### config.mk
export PLATFORM = ihp-sg13g2
export DESIGN_NAME = icu_nway_ctrl
export DESIGN_NICKNAME = d
export VERILOG_FILES = /design/src/rtl/icu_nway_ctrl.sv
export SDC_FILE = /design/constraint.sdc
export NUM_CORES = 1
export LEC_CHECK = 0
export BUFFER_PORTS_ARGS = -buffer_cell sg13g2_buf_2
export CELL_PAD_IN_SITES_DETAIL_PLACEMENT = 0
export CELL_PAD_IN_SITES_GLOBAL_PLACEMENT = 1
export CORE_MARGIN = 25
export CORE_UTILIZATION = 31
export DETAILED_ROUTE_END_ITERATION = 16
export MAX_ROUTING_LAYER = Metal4
export PLACE_DENSITY_LB_ADDON = 0.1
export SLEW_MARGIN = 20
export SYNTH_ARGS = -nofsm -noshare
export SYNTH_HDL_FRONTEND = slang
export SYNTH_SLANG_ARGS = --single-unit
### constraint.sdc
create_clock -name clk -period 4.6 [get_ports clk]
set_clock_uncertainty 0.1 [all_clocks]
set_input_delay 0.46 -clock clk [delete_from_list [all_inputs] [get_ports clk]]
set_output_delay 0.46 -clock clk [all_outputs]
set_load 0.1 [all_outputs]
### src/rtl/icu_nway_ctrl.sv
// N-way set-associative instruction-cache controller between the IFU (ic1/ic2) and the BIU.
// The tag and data RAMs are external and synchronous with a 1-cycle read latency.
// Fetch acknowledge and response outputs are combinational, so a hit is returned one cycle after acceptance.
module icu_nway_ctrl #(
  parameter int unsigned WAYS  = 4,
  parameter int unsigned IDX   = 7,
  parameter int unsigned BEATS = 4
) (
  input  logic                                          clk,
  input  logic                                          resetn,
  input  logic                                          ifu_icu_req_ic1,
  input  logic [31:3]                                   ifu_icu_addr_ic1,
  output logic                                          icu_ifu_ack_ic1,
  input  logic                                          ifu_icu_cancel,
  input  logic                                          ifu_icu_flush,
  output logic                                          icu_ifu_flush_done,
  output logic                                          icu_ifu_data_valid_ic2,
  output logic [63:0]                                   icu_ifu_data_ic2,
  output logic                                          icu_ifu_fault_ic2,
  output logic [WAYS-1:0]                               icu_ram_tag_en,
  output logic                                          icu_ram_tag_wr,
  output logic [IDX-1:0]                                icu_ram_tag_addr,
  output logic [29-$clog2(BEATS)-IDX:0]                 icu_ram_tag_wdata,
  input  logic [WAYS*(30-$clog2(BEATS)-IDX)-1:0]        ram_icu_tag_rdata,
  output logic [WAYS-1:0]                               icu_ram_data_en,
  output logic                                          icu_ram_data_wr,
  output logic [IDX+$clog2(BEATS)-1:0]                  icu_ram_data_addr,
  output logic [63:0]                                   icu_ram_data_wdata,
  input  logic [WAYS*64-1:0]                            ram_icu_data_rdata,
  output logic                                          icu_biu_req,
  output logic [31:3]                                   icu_biu_addr,
  output logic                                          icu_biu_single,
  input  logic                                          biu_icu_ack,
  input  logic                                          biu_icu_data_valid,
  input  logic                                          biu_icu_data_last,
  input  logic                                          biu_icu_fault,
  input  logic [63:0]                                   biu_icu_data
);

  localparam int unsigned OFF  = $clog2(BEATS);
  localparam int unsigned TAGW = 29 - OFF - IDX;
  localparam int unsigned TW   = TAGW + 1;
  localparam int unsigned WW   = (WAYS > 1) ? $clog2(WAYS) : 1;
  localparam int unsigned SETS = 2 ** IDX;

  typedef enum logic [2:0] {
    S_IDLE   = 3'd0,
    S_LOOKUP = 3'd1,
    S_MISS   = 3'd2,
    S_FILL   = 3'd3,
    S_FLUSH  = 3'd4
  } state_t;

  state_t          state_q, state_d;
  logic [31:3]     addr_q, addr_d;
  logic            flush_pend_q, flush_pend_d;
  logic [WW-1:0]   rr_q, rr_d;
  logic [WW-1:0]   victim_q, victim_d;
  logic [OFF-1:0]  beat_q, beat_d;
  logic            line_fault_q, line_fault_d;
  logic            cancel_q, cancel_d;
  logic [IDX-1:0]  flush_cnt_q, flush_cnt_d;

  logic [TAGW-1:0] tag_f;
  logic [IDX-1:0]  idx_f;
  logic [OFF-1:0]  rbeat_f;
  logic            hit_any;
  logic [63:0]     hit_data;
  logic            inv_any;
  logic [WW-1:0]   inv_way;
  logic [WAYS-1:0] victim_oh;
  logic            cancel_now;

  // Fields of the latched fetch address
  assign tag_f      = addr_q[31:3+OFF+IDX];
  assign idx_f      = addr_q[2+OFF+IDX:3+OFF];
  assign rbeat_f    = addr_q[2+OFF:3];
  assign victim_oh  = WAYS'(1) << victim_q;
  assign cancel_now = cancel_q | ifu_icu_cancel;

  // Tag compare across ways: lowest hitting way and lowest invalid way win
  always_comb begin
    hit_any  = 1'b0;
    hit_data = '0;
    inv_any  = 1'b0;
    inv_way  = '0;
    for (int unsigned w = 0; w < WAYS; w++) begin
      if (!hit_any && ram_icu_tag_rdata[w*TW + TAGW] &&
          (ram_icu_tag_rdata[w*TW +: TAGW] == tag_f)) begin
        hit_any  = 1'b1;
        hit_data = ram_icu_data_rdata[w*64 +: 64];
      end
      if (!inv_any && !ram_icu_tag_rdata[w*TW + TAGW]) begin
        inv_any = 1'b1;
        inv_way = WW'(w);
      end
    end
  end

  // Next-state and output decode
  always_comb begin
    state_d                = state_q;
    addr_d                 = addr_q;
    flush_pend_d           = flush_pend_q;
    rr_d                   = rr_q;
    victim_d               = victim_q;
    beat_d                 = beat_q;
    line_fault_d           = line_fault_q;
    cancel_d               = cancel_q;
    flush_cnt_d            = flush_cnt_q;
    icu_ifu_ack_ic1        = 1'b0;
    icu_ifu_flush_done     = 1'b0;
    icu_ifu_data_valid_ic2 = 1'b0;
    icu_ifu_data_ic2       = '0;
    icu_ifu_fault_ic2      = 1'b0;
    icu_ram_tag_en         = '0;
    icu_ram_tag_wr         = 1'b0;
    icu_ram_tag_addr       = '0;
    icu_ram_tag_wdata      = '0;
    icu_ram_data_en        = '0;
    icu_ram_data_wr        = 1'b0;
    icu_ram_data_addr      = '0;
    icu_ram_data_wdata     = '0;
    icu_biu_req            = 1'b0;
    icu_biu_addr           = '0;
    icu_biu_single         = 1'b0;

    // A flush that arrives mid-transaction is remembered until the controller is idle
    if (ifu_icu_flush && (state_q != S_IDLE) && (state_q != S_FLUSH)) begin
      flush_pend_d = 1'b1;
    end
    if ((state_q == S_LOOKUP) || (state_q == S_MISS) || (state_q == S_FILL)) begin
      cancel_d = cancel_now;
    end

    case (state_q)
      S_IDLE: begin
        cancel_d = 1'b0;
        if (ifu_icu_flush || flush_pend_q) begin
          flush_cnt_d = '0;
          state_d     = S_FLUSH;
        end else if (ifu_icu_req_ic1) begin
          icu_ifu_ack_ic1   = 1'b1;
          icu_ram_tag_en    = '1;
          icu_ram_data_en   = '1;
          icu_ram_tag_addr  = ifu_icu_addr_ic1[2+OFF+IDX:3+OFF];
          icu_ram_data_addr = ifu_icu_addr_ic1[2+OFF+IDX:3];
          addr_d            = ifu_icu_addr_ic1;
          state_d           = S_LOOKUP;
        end
      end
      S_LOOKUP: begin
        if (hit_any) begin
          icu_ifu_data_valid_ic2 = ~cancel_now;
          icu_ifu_data_ic2       = hit_data;
          state_d                = S_IDLE;
        end else begin
          victim_d = inv_any ? inv_way : rr_q;
          state_d  = S_MISS;
        end
      end
      S_MISS: begin
        icu_biu_req  = 1'b1;
        icu_biu_addr = {addr_q[31:3+OFF], OFF'(0)};
        if (biu_icu_ack) begin
          beat_d       = '0;
          line_fault_d = 1'b0;
          state_d      = S_FILL;
        end
      end
      S_FILL: begin
        if (biu_icu_data_valid) begin
          icu_ram_data_en    = victim_oh;
          icu_ram_data_wr    = 1'b1;
          icu_ram_data_addr  = {idx_f, beat_q};
          icu_ram_data_wdata = biu_icu_data;
          beat_d             = beat_q + OFF'(1);
          if (biu_icu_fault) begin
            line_fault_d = 1'b1;
          end
          if (beat_q == rbeat_f) begin
            icu_ifu_data_valid_ic2 = ~cancel_now;
            icu_ifu_data_ic2       = biu_icu_data;
            icu_ifu_fault_ic2      = biu_icu_fault;
          end
          if (biu_icu_data_last) begin
            icu_ram_tag_en    = victim_oh;
            icu_ram_tag_wr    = 1'b1;
            icu_ram_tag_addr  = idx_f;
            icu_ram_tag_wdata = {~(line_fault_q | biu_icu_fault), tag_f};
            rr_d              = rr_q + WW'(1);
            state_d           = S_IDLE;
          end
        end
      end
      S_FLUSH: begin
        icu_ram_tag_en   = '1;
        icu_ram_tag_wr   = 1'b1;
        icu_ram_tag_addr = flush_cnt_q;
        flush_cnt_d      = flush_cnt_q + IDX'(1);
        if (flush_cnt_q == IDX'(SETS - 1)) begin
          icu_ifu_flush_done = 1'b1;
          flush_pend_d       = 1'b0;
          state_d            = S_IDLE;
        end
      end
      default: begin
        state_d = S_IDLE;
      end
    endcase
  end

  // State register; reset leaves a flush pending so the tags are cleared first
  always_ff @(posedge clk or negedge resetn) begin
    if (!resetn) begin
      state_q      <= S_IDLE;
      addr_q       <= '0;
      flush_pend_q <= 1'b1;
      rr_q         <= '0;
      victim_q     <= '0;
      beat_q       <= '0;
      line_fault_q <= 1'b0;
      cancel_q     <= 1'b0;
      flush_cnt_q  <= '0;
    end else begin
      state_q      <= state_d;
      addr_q       <= addr_d;
      flush_pend_q <= flush_pend_d;
      rr_q         <= rr_d;
      victim_q     <= victim_d;
      beat_q       <= beat_d;
      line_fault_q <= line_fault_d;
      cancel_q     <= cancel_d;
      flush_cnt_q  <= flush_cnt_d;
    end
  end

endmodule

==> results by group, run 1 <==
Job
  • Max Cap Viol: 0

Drt
  • Vias per cell: approximately 6
  • Antenna viol nets, final: 0
  • Iter 0 DRT Violations: between 600 and 700
  • Initial DRT Pass Iterations: 4
  • DRC: 0
  • DR WL/cell: 42.65 um
  • Detailed Route WL: 63850 um
  • Routed via count: 8981

Global routing
  • Total gr overflow: 0
  • Number of global-route vias before repair: 9269
  • Pin count of the biggest net entering global routing: 9
  • Grt Metal2 use: about 29%
  • First-pass GRT wire length: 82960 um
  • Grt peak-use layer: Metal2
  • Metal4 Use GR: 0.7041%
  • GR Util Metal3: 23.05%
  • Tot GR Track Use: 18.16%
  • Initial antenna violation count: 0

Power
  • Peak VDD IR: approximately 2.0 mV
  • Pwr/cell area: 84.74 nW/um2
  • Leak: 1329 nW

Timing
  • Relative slew slack: roughly 75%
  • Final setup viols: 0
  • Fin crit share: 70.05%
  • Crit path time final: between 3 and 4 ns
  • RSZ-0062 raised after global routing: no
  • Max-fanout violation count: 0
  • Slew Limit Fails: 0
  • Final Hold Viols: 0
  • Achievable Freq: 310.3 MHz
  • Final setup TNS: 0 ns
  • Worst-margin pin slew: 0.6204 ns

Floorplan
  • IO Pins: 652
  • Core Area: 36560 um2
  • Starting Density: 31.96%
  • Well Taps: 0
  • Die height: 244.1 um
  • Die Span X: 244.1 um
  • Die footprint: 59600 um2
  • Site Rows: 50

Clock network
  • Clock Sinks: 48
  • Setup bufs post-CTS: 0
  • Clk Latency, worst-skew pair: 0.18 ns
  • Clk buf depth: 2
  • Hold-fix buffers, CTS: 0
  • Clock Pin Slew Worst Setup and Hold Paths: roughly 0.03 ns
  • Root buffer cell: buf_8
  • H-tree depth: 3
  • CTS tree: done
  • # resized after CTS: 0
  • CTS buffer count: 9

Synth
  • Post-Syn Area: 11680 um2
  • Synth top area cells: dfrbpq_1 20%, o21ai_1 11%, and2_1 9.2%, a221oi_1 8.2%, a22oi_1 6.8%
  • Synth Instances: approximately 830
  • Number of synthesis warnings: 1
  • Ys flop type: dfrbpq_1
  • Post-synthesis cell type count: 36
  • Seq/Total Area, Yosys: around 20%
  • Syn Area/Cell: 14.01 um2
  • Most used standard cell by instance count after synthesis: o21ai_1
  • Top cells by count, synth: 144 x o21ai_1, 118 x and2_1, 73 x a22oi_1
  • FF+latch count, synth: 48
  • Largest area contributor in the netlist: dfrbpq_1
  • Synth top area share: between 20% and 30%

Critical path
  • CP startpoint kind: register
  • CP Data Arrival Time: ~2.7 ns
  • WP data required: 4.04 ns
  • Setup crit end kind: primary output
  • CP Class: register to primary output
  • Critical Path Fanout Max: 8

Cells and area
  • Synth-to-layout area growth: 42.52%
  • Layout fillers: 2410
  • Fin nets: a little under 2000
  • # diodes: 0
  • Share of post-route cells with drive strength above 1: 44.49%
  • Design Area, Final: 16650 um2

Min path
  • HP Class: register to register

Placed design
  • RePlAce Congestion: about 0.9
  • Placement Cell Area: 16440 um2
  • Hpwl dp: around 57000 um
  • Port buffer count: 648

Outcome
  • Run status: complete, no violations
## metrics by stage
| stage | total power [mW] | hold WS (ns) | std cells | worst slack [ns] | utilization (%) |
|---|---|---|---|---|---|
| finish | 1.411 | 0.1757 | 1497 | 1.378 | 45.54 |
| global route | 1.468 | 0.1896 | 1497 | 1.076 | 45.54 |
| CTS | 1.409 | 0.1771 | 1497 | 1.344 | 45.54 |
| detailed placement | 1.162 | 0.1688 | 1488 | 1.394 | 44.96 |
| global placement | 1.162 | 0.1717 | 1488 | 1.466 | 44.96 |
| floorplan | 0.9470 | 0.1580 | 836 | 1.887 | - |
## logic make-up after synthesis
logic type	count (synthesis)	synth area share, %
AND/OR/NAND/NOR	213	17.26
AO/OA/AOI/OAI	316	29.41
buffers and inverters	144	18.33
multiplexers	28	4.365
XOR/XNOR	84	10.44
flip-flops	48	20.13
other	1	0.06214
## metal layers
| layer | vias up | wire length (um) | part of all wire (%) |
|---|---|---|---|
| Metal1 | 4383 | - | - |
| Metal2 | 4358 | 30010 | 47 |
| Metal3 | 240 | 31790 | 50 |
| Metal4 | 0 | 2057 | 3.2 |
| Metal5 | - | 0 | 0 |
## cell usage in the layout (no fill, tap or decap), drive strengths merged
cell type  Yosys  final
buf           91    764
o21ai        144    144
and2         118    118
a22oi         73     73
a221oi        66     66
xnor2         51     51
dfrbpq        48     48
inv           41     41
xor2          33     33
mux2          28     28
a21o          22     22
nand2         16     16
nand4         16     16
nor3          12     12
a21oi         11     11
nor2          11     11
nor4          11     11
nand3          8      8
or2            5      5
nand2b         5      5
nor2b          3      3
and3           3      3
tielo          1      3
and4           3      3
nand3b         2      2
## worst paths after layout
| path | startpoint | to | slack, ns | cells after the start |
|---|---|---|---|---|
| worst max-delay path | addr_q[30] | icu_ifu_data_ic2[40] | 1.38 | 12 |
| worst min-delay path | rr_q[1] | rr_q[1] | 0.18 | 1 |
| worst max register to register | state_q[0] | addr_q[17] | 2.43 | 9 |
| worst min register to register | rr_q[1] | rr_q[1] | 0.18 | 1 |
| max in group asynchronous | resetn | addr_q[26] | 3.22 | 4 |
| min in group asynchronous | resetn | addr_q[5] | 0.41 | 1 |
## sequential cells by signal (all words and copies together), names as in the netlist
name          flops
addr_q           29
beat_q            2
cancel_q          1
flush_cnt_q       7
flush_pend_q      1
line_fault_q      1
rr_q              2
state_q           3
victim_q          2
## layout make-up
type,instances,area [um2],area share (%)
clock buffers,9,212.3,1.275
inverters,41,226.8,1.362
multi-input cells,641,7183,43.14
flip-flops and latches,48,2351,14.12
tie cells,3,21.77,0.1308
repair buffers,755,6655,39.97
## power by group
part	switching (mW)	internal (mW)
sequential	0.0426	0.643
combinational	0.283	0.196
clock	0.102	0.144
total	0.427	0.982
## critical path, cell delays in order (launching register included)
cell and delay (ns):
dfrbpq_1 0.33, xnor2_1 0.18, nand4_1 0.18, nor4_2 0.23, nand4_1 0.28, buf_1 0.21, buf_1 0.15, buf_1 0.14
buf_1 0.15, buf_1 0.16, o21ai_1 0.16, o21ai_1 0.09, buf_2 0.21
Power figures use the tool's default switching activity.
==> run 2: changes to the inputs <==
- ABC_AREA: not set -> 1
- CORE_UTILIZATION: 31 -> 26
- clock period: 4.6 -> 2.95 ns (I/O delays scaled with it)
==> results by group, run 2 <==
Synth
  • Post-Syn Area: 14100 um2 (was 11680 um2)
  • Main combinational cell family by area after synthesis: simple AND/OR/NAND/NOR gates (was compound AO/OA/AOI/OAI gates)
  • FF+latch count, synth: 48 (unchanged)
  • Syn Area/Cell: 9.705 um2 (was 14.01 um2)
  • Seq/Total Area, Yosys: 16.68% (was 20.13%)
  • Ys flop type: dfrbpq_1 (unchanged)
  • XOR/XNOR share of the synthesized area: 3.397% (was 10.44%)
  • Compound-Gate Fraction of Synth Area: 5.608% (was 29.41%)
  • Mux share of post-synthesis cell area: 0% (was 4.365%)
  • Simple-gate area share of the yosys netlist: 58.87% (was 17.26%)
  • Synth Instances: 1453 (was 834)
  • Largest area contributor in the netlist: nand2_1 (was dfrbpq_1)
  • Number of synthesis warnings: 1 (unchanged)
  • Most used standard cell by instance count after synthesis: nand2_1 (was o21ai_1)
  • Top cells by count, synth: 474 x nand2_1, 173 x nor2_1, 145 x nand3_1 (was 144 x o21ai_1, 118 x and2_1, 73 x a22oi_1)
  • Synth top area cells: nand2_1 24%, dfrbpq_1 17%, nand3_1 9.3%, nor2_1 8.9%, nor3_1 5.0% (was dfrbpq_1 20%, o21ai_1 11%, and2_1 9.2%, a221oi_1 8.2%, a22oi_1 6.8%)
  • Synth top area share: 24.40% (was 20.13%)
  • Post-synthesis cell type count: 30 (was 36)

Power
  • Pwr/cell area: 195.4 nW/um2 (was 84.74 nW/um2)
  • Peak VDD IR: 6.078 mV (was 2.034 mV)
  • Leak: 2100 nW (was 1329 nW)

Cells and area
  • Fin nets: 2598 (was 1941)
  • Layout fillers: 3721 (was 2410)
  • Most flop-heavy register: addr_q (unchanged)
  • Largest regs: addr_q: 29 flops, flush_cnt_q: 7 flops, state_q: 3 flops (unchanged)
  • Final core utilization: 41.35% (was 45.54%)
  • Design Area, Final: 22150 um2 (was 16650 um2)
  • Commonest non-fill, non-tap cell in the layout: buf_2 (unchanged)
  • Most frequent cells in the layout: 600 x buf_2, 474 x nand2_1, 172 x nor2_1, 145 x nand3_1, 127 x buf_1 (was 648 x buf_2, 144 x o21ai_1, 118 x and2_1, 107 x buf_1, 73 x a22oi_1)
  • # diodes: 0 (unchanged)
  • Max FFs per register: 29 (unchanged)
  • Synth-to-layout area growth: 57.06% (was 42.52%)
  • Share of post-route cells with drive strength above 1: 32.78% (was 44.49%)

Drt
  • Vias per cell: 5.270 (was 5.999)
  • Iter 0 DRT Violations: 817 (was 697)
  • Initial DRT Pass Iterations: 5 (was 4)
  • Antenna viol nets, final: 0 (unchanged)
  • DR WL/cell: 34.47 um (was 42.65 um)
  • Routed via count: 11350 (was 8981)
  • DRC: 0 (unchanged)
  • Detailed Route WL: 74250 um (was 63850 um)

Timing
  • Fin crit share: 89.04%
  • Achievable Freq: 380.7 MHz
  • Worst-margin pin slew: 0.6006 ns (was 0.6204 ns)
  • Crit path time final: 2.627 ns
  • Max-fanout violation count: 0 (unchanged)
  • Slew Limit Fails: 0 (unchanged)
  • Relative slew slack: 76.05% (was 75.26%)
  • Final setup TNS: 0 ns (unchanged)
  • RSZ-0062 raised after global routing: no (unchanged)
  • Final setup viols: 0 (unchanged)
  • Final Hold Viols: 0 (unchanged)
  • Final WS setup: 0.3233 ns (was 1.378 ns)

Clock network
  • CTS tree: done (unchanged)
  • CTS buffer count: 9 (unchanged)
  • H-tree depth: 3 (unchanged)
  • Clock Pin Slew Worst Setup and Hold Paths: 0.03 ns (about the same)
  • Clock Sinks: 48 (unchanged)
  • Root buffer cell: buf_8 (unchanged)
  • Hold-fix buffers, CTS: 0 (unchanged)
  • Clk buf depth: 2 (unchanged)
  • Clk Latency, worst-skew pair: 0.18 ns (about the same)

Outcome
  • Run status: complete, no violations (unchanged)

Job
  • Max Cap Viol: 0 (unchanged)

Global routing
  • First-pass GRT wire length: 100800 um (was 82960 um)
  • Tot GR Track Use: 16.09% (was 18.16%)
  • Pin count of the biggest net entering global routing: 9 (unchanged)
  • Number of global-route vias before repair: 12040 (was 9269)
  • GR Util Metal3: 20.65% (was 23.05%)
  • Total gr overflow: 0 (unchanged)
  • Initial antenna violation count: 0 (unchanged)
  • Grt Metal2 use: 26.44% (was 29.40%)
  • Grt peak-use layer: Metal2 (unchanged)
  • Metal4 Use GR: 0% (was 0.7041%)

Placed design
  • Port buffer count: 648 (unchanged)
  • Pre-CTS WS: 0.3098 ns (was 1.394 ns)
  • Placement Cell Area: 21930 um2 (was 16440 um2)
  • RePlAce Congestion: 0.8174 (was 0.9080)
  • Hpwl dp: 67240 um (was 57490 um)

Floorplan
  • IO Pins: 652 (unchanged)
  • Die footprint: 80020 um2 (was 59600 um2)
  • Die height: 282.9 um (was 244.1 um)
  • Core Area: 53570 um2 (was 36560 um2)
  • Well Taps: 0 (unchanged)
  • Site Rows: 61 (was 50)
  • Starting Density: 26.32% (was 31.96%)
  • Die Span X: 282.9 um (was 244.1 um)

Min path
  • HP Class: input pin to register (was register to register)

Critical path
  • Critical Path Fanout Max: 8 (unchanged)
  • CP Class: register to primary output (unchanged)
  • Setup crit end kind: primary output (unchanged)
  • CP startpoint kind: register (unchanged)
  • CP Data Arrival Time: 2.23 ns (was 2.66 ns)
  • WP data required: 2.56 ns (was 4.04 ns)
[run 2: timing repair]
| action | CTS | global route |
|---|---|---|
| resized for setup | 0 | 4 |
| setup buffers | 0 | 0 |
| setup endpoints to repair | 0 | 26 |
[run 2: final timing paths]
path,depth (start not counted),endpoint,slack (ns),start
min reg2reg,1,rr_q[1],0.18,rr_q[1]
max in group asynchronous,4,addr_q[23],1.70,resetn
max reg2reg,11,addr_q[26],0.85,state_q[0]
min in group asynchronous,1,flush_pend_q,0.26,resetn
max,18,icu_ifu_data_ic2[16],0.32,addr_q[12]
min,3,addr_q[17],0.18,ifu_icu_addr_ic1[17]
[run 2: cell type report]
type / count / area [um2] / share of cell area [%]
Inverter: 146 / 867.3 / 3.916
Multi-Input combinational cell: 1158 / 9575 / 43.23
Timing Repair Buffer: 790 / 9117 / 41.16
Clock buffer: 9 / 212.3 / 0.9585
Tie cell: 3 / 21.77 / 0.09830
Sequential cell: 48 / 2355 / 10.63
[run 2: cell families (layout without fill, tap and decap cells)]
group	after synthesis	after routing
and+or+nand+nor	1039	1039
AOI/OAI and AO/OA	86	86
other	1	3
DFF	48	48
xor gates and xnor gates	33	33
buffers and inverters	246	945
[run 2: per-stage QoR]
stage / power [mW] / std cells / hold slack [ns]
finish: 4.327 / 2154 / 0.1767
global route: 4.562 / 2154 / 0.1616
CTS: 4.346 / 2154 / 0.1607
detailed placement: 3.941 / 2145 / 0.1759
global placement: 3.939 / 2145 / 0.1753
floorplan: 3.101 / 1455 / 0.1611
[run 2: critical path: stages, from the launching register on]
cell and delay (ns):
dfrbpq_1 0.26, inv_4 0.10, nand2_1 0.05, nand2_1 0.05, nor2_1 0.06, nand2_1 0.06
nor2b_1 0.11, nand3_1 0.14, buf_2 0.14, buf_1 0.15, buf_2 0.15, buf_1 0.14
nand3_1 0.06, nand2_1 0.08, nor2_1 0.08, nand2_1 0.06, nand2_1 0.10, nand2_1 0.14
buf_16 0.13
[run 2: routing by layer]
layer	up-vias	routed length [um]
Metal3	153	36450
Metal1	5910	-
Metal2	5289	36560
Metal4	0	1239
Metal5	-	0
[run 2: power breakdown]
part | switching [mW] | total [mW] | internal (mW)
logic | 1.94 | 2.66 | 0.718
clock network | 0.174 | 0.400 | 0.224
registers | 0.148 | 1.27 | 1.12
total | 2.26 | 4.33 | 2.06
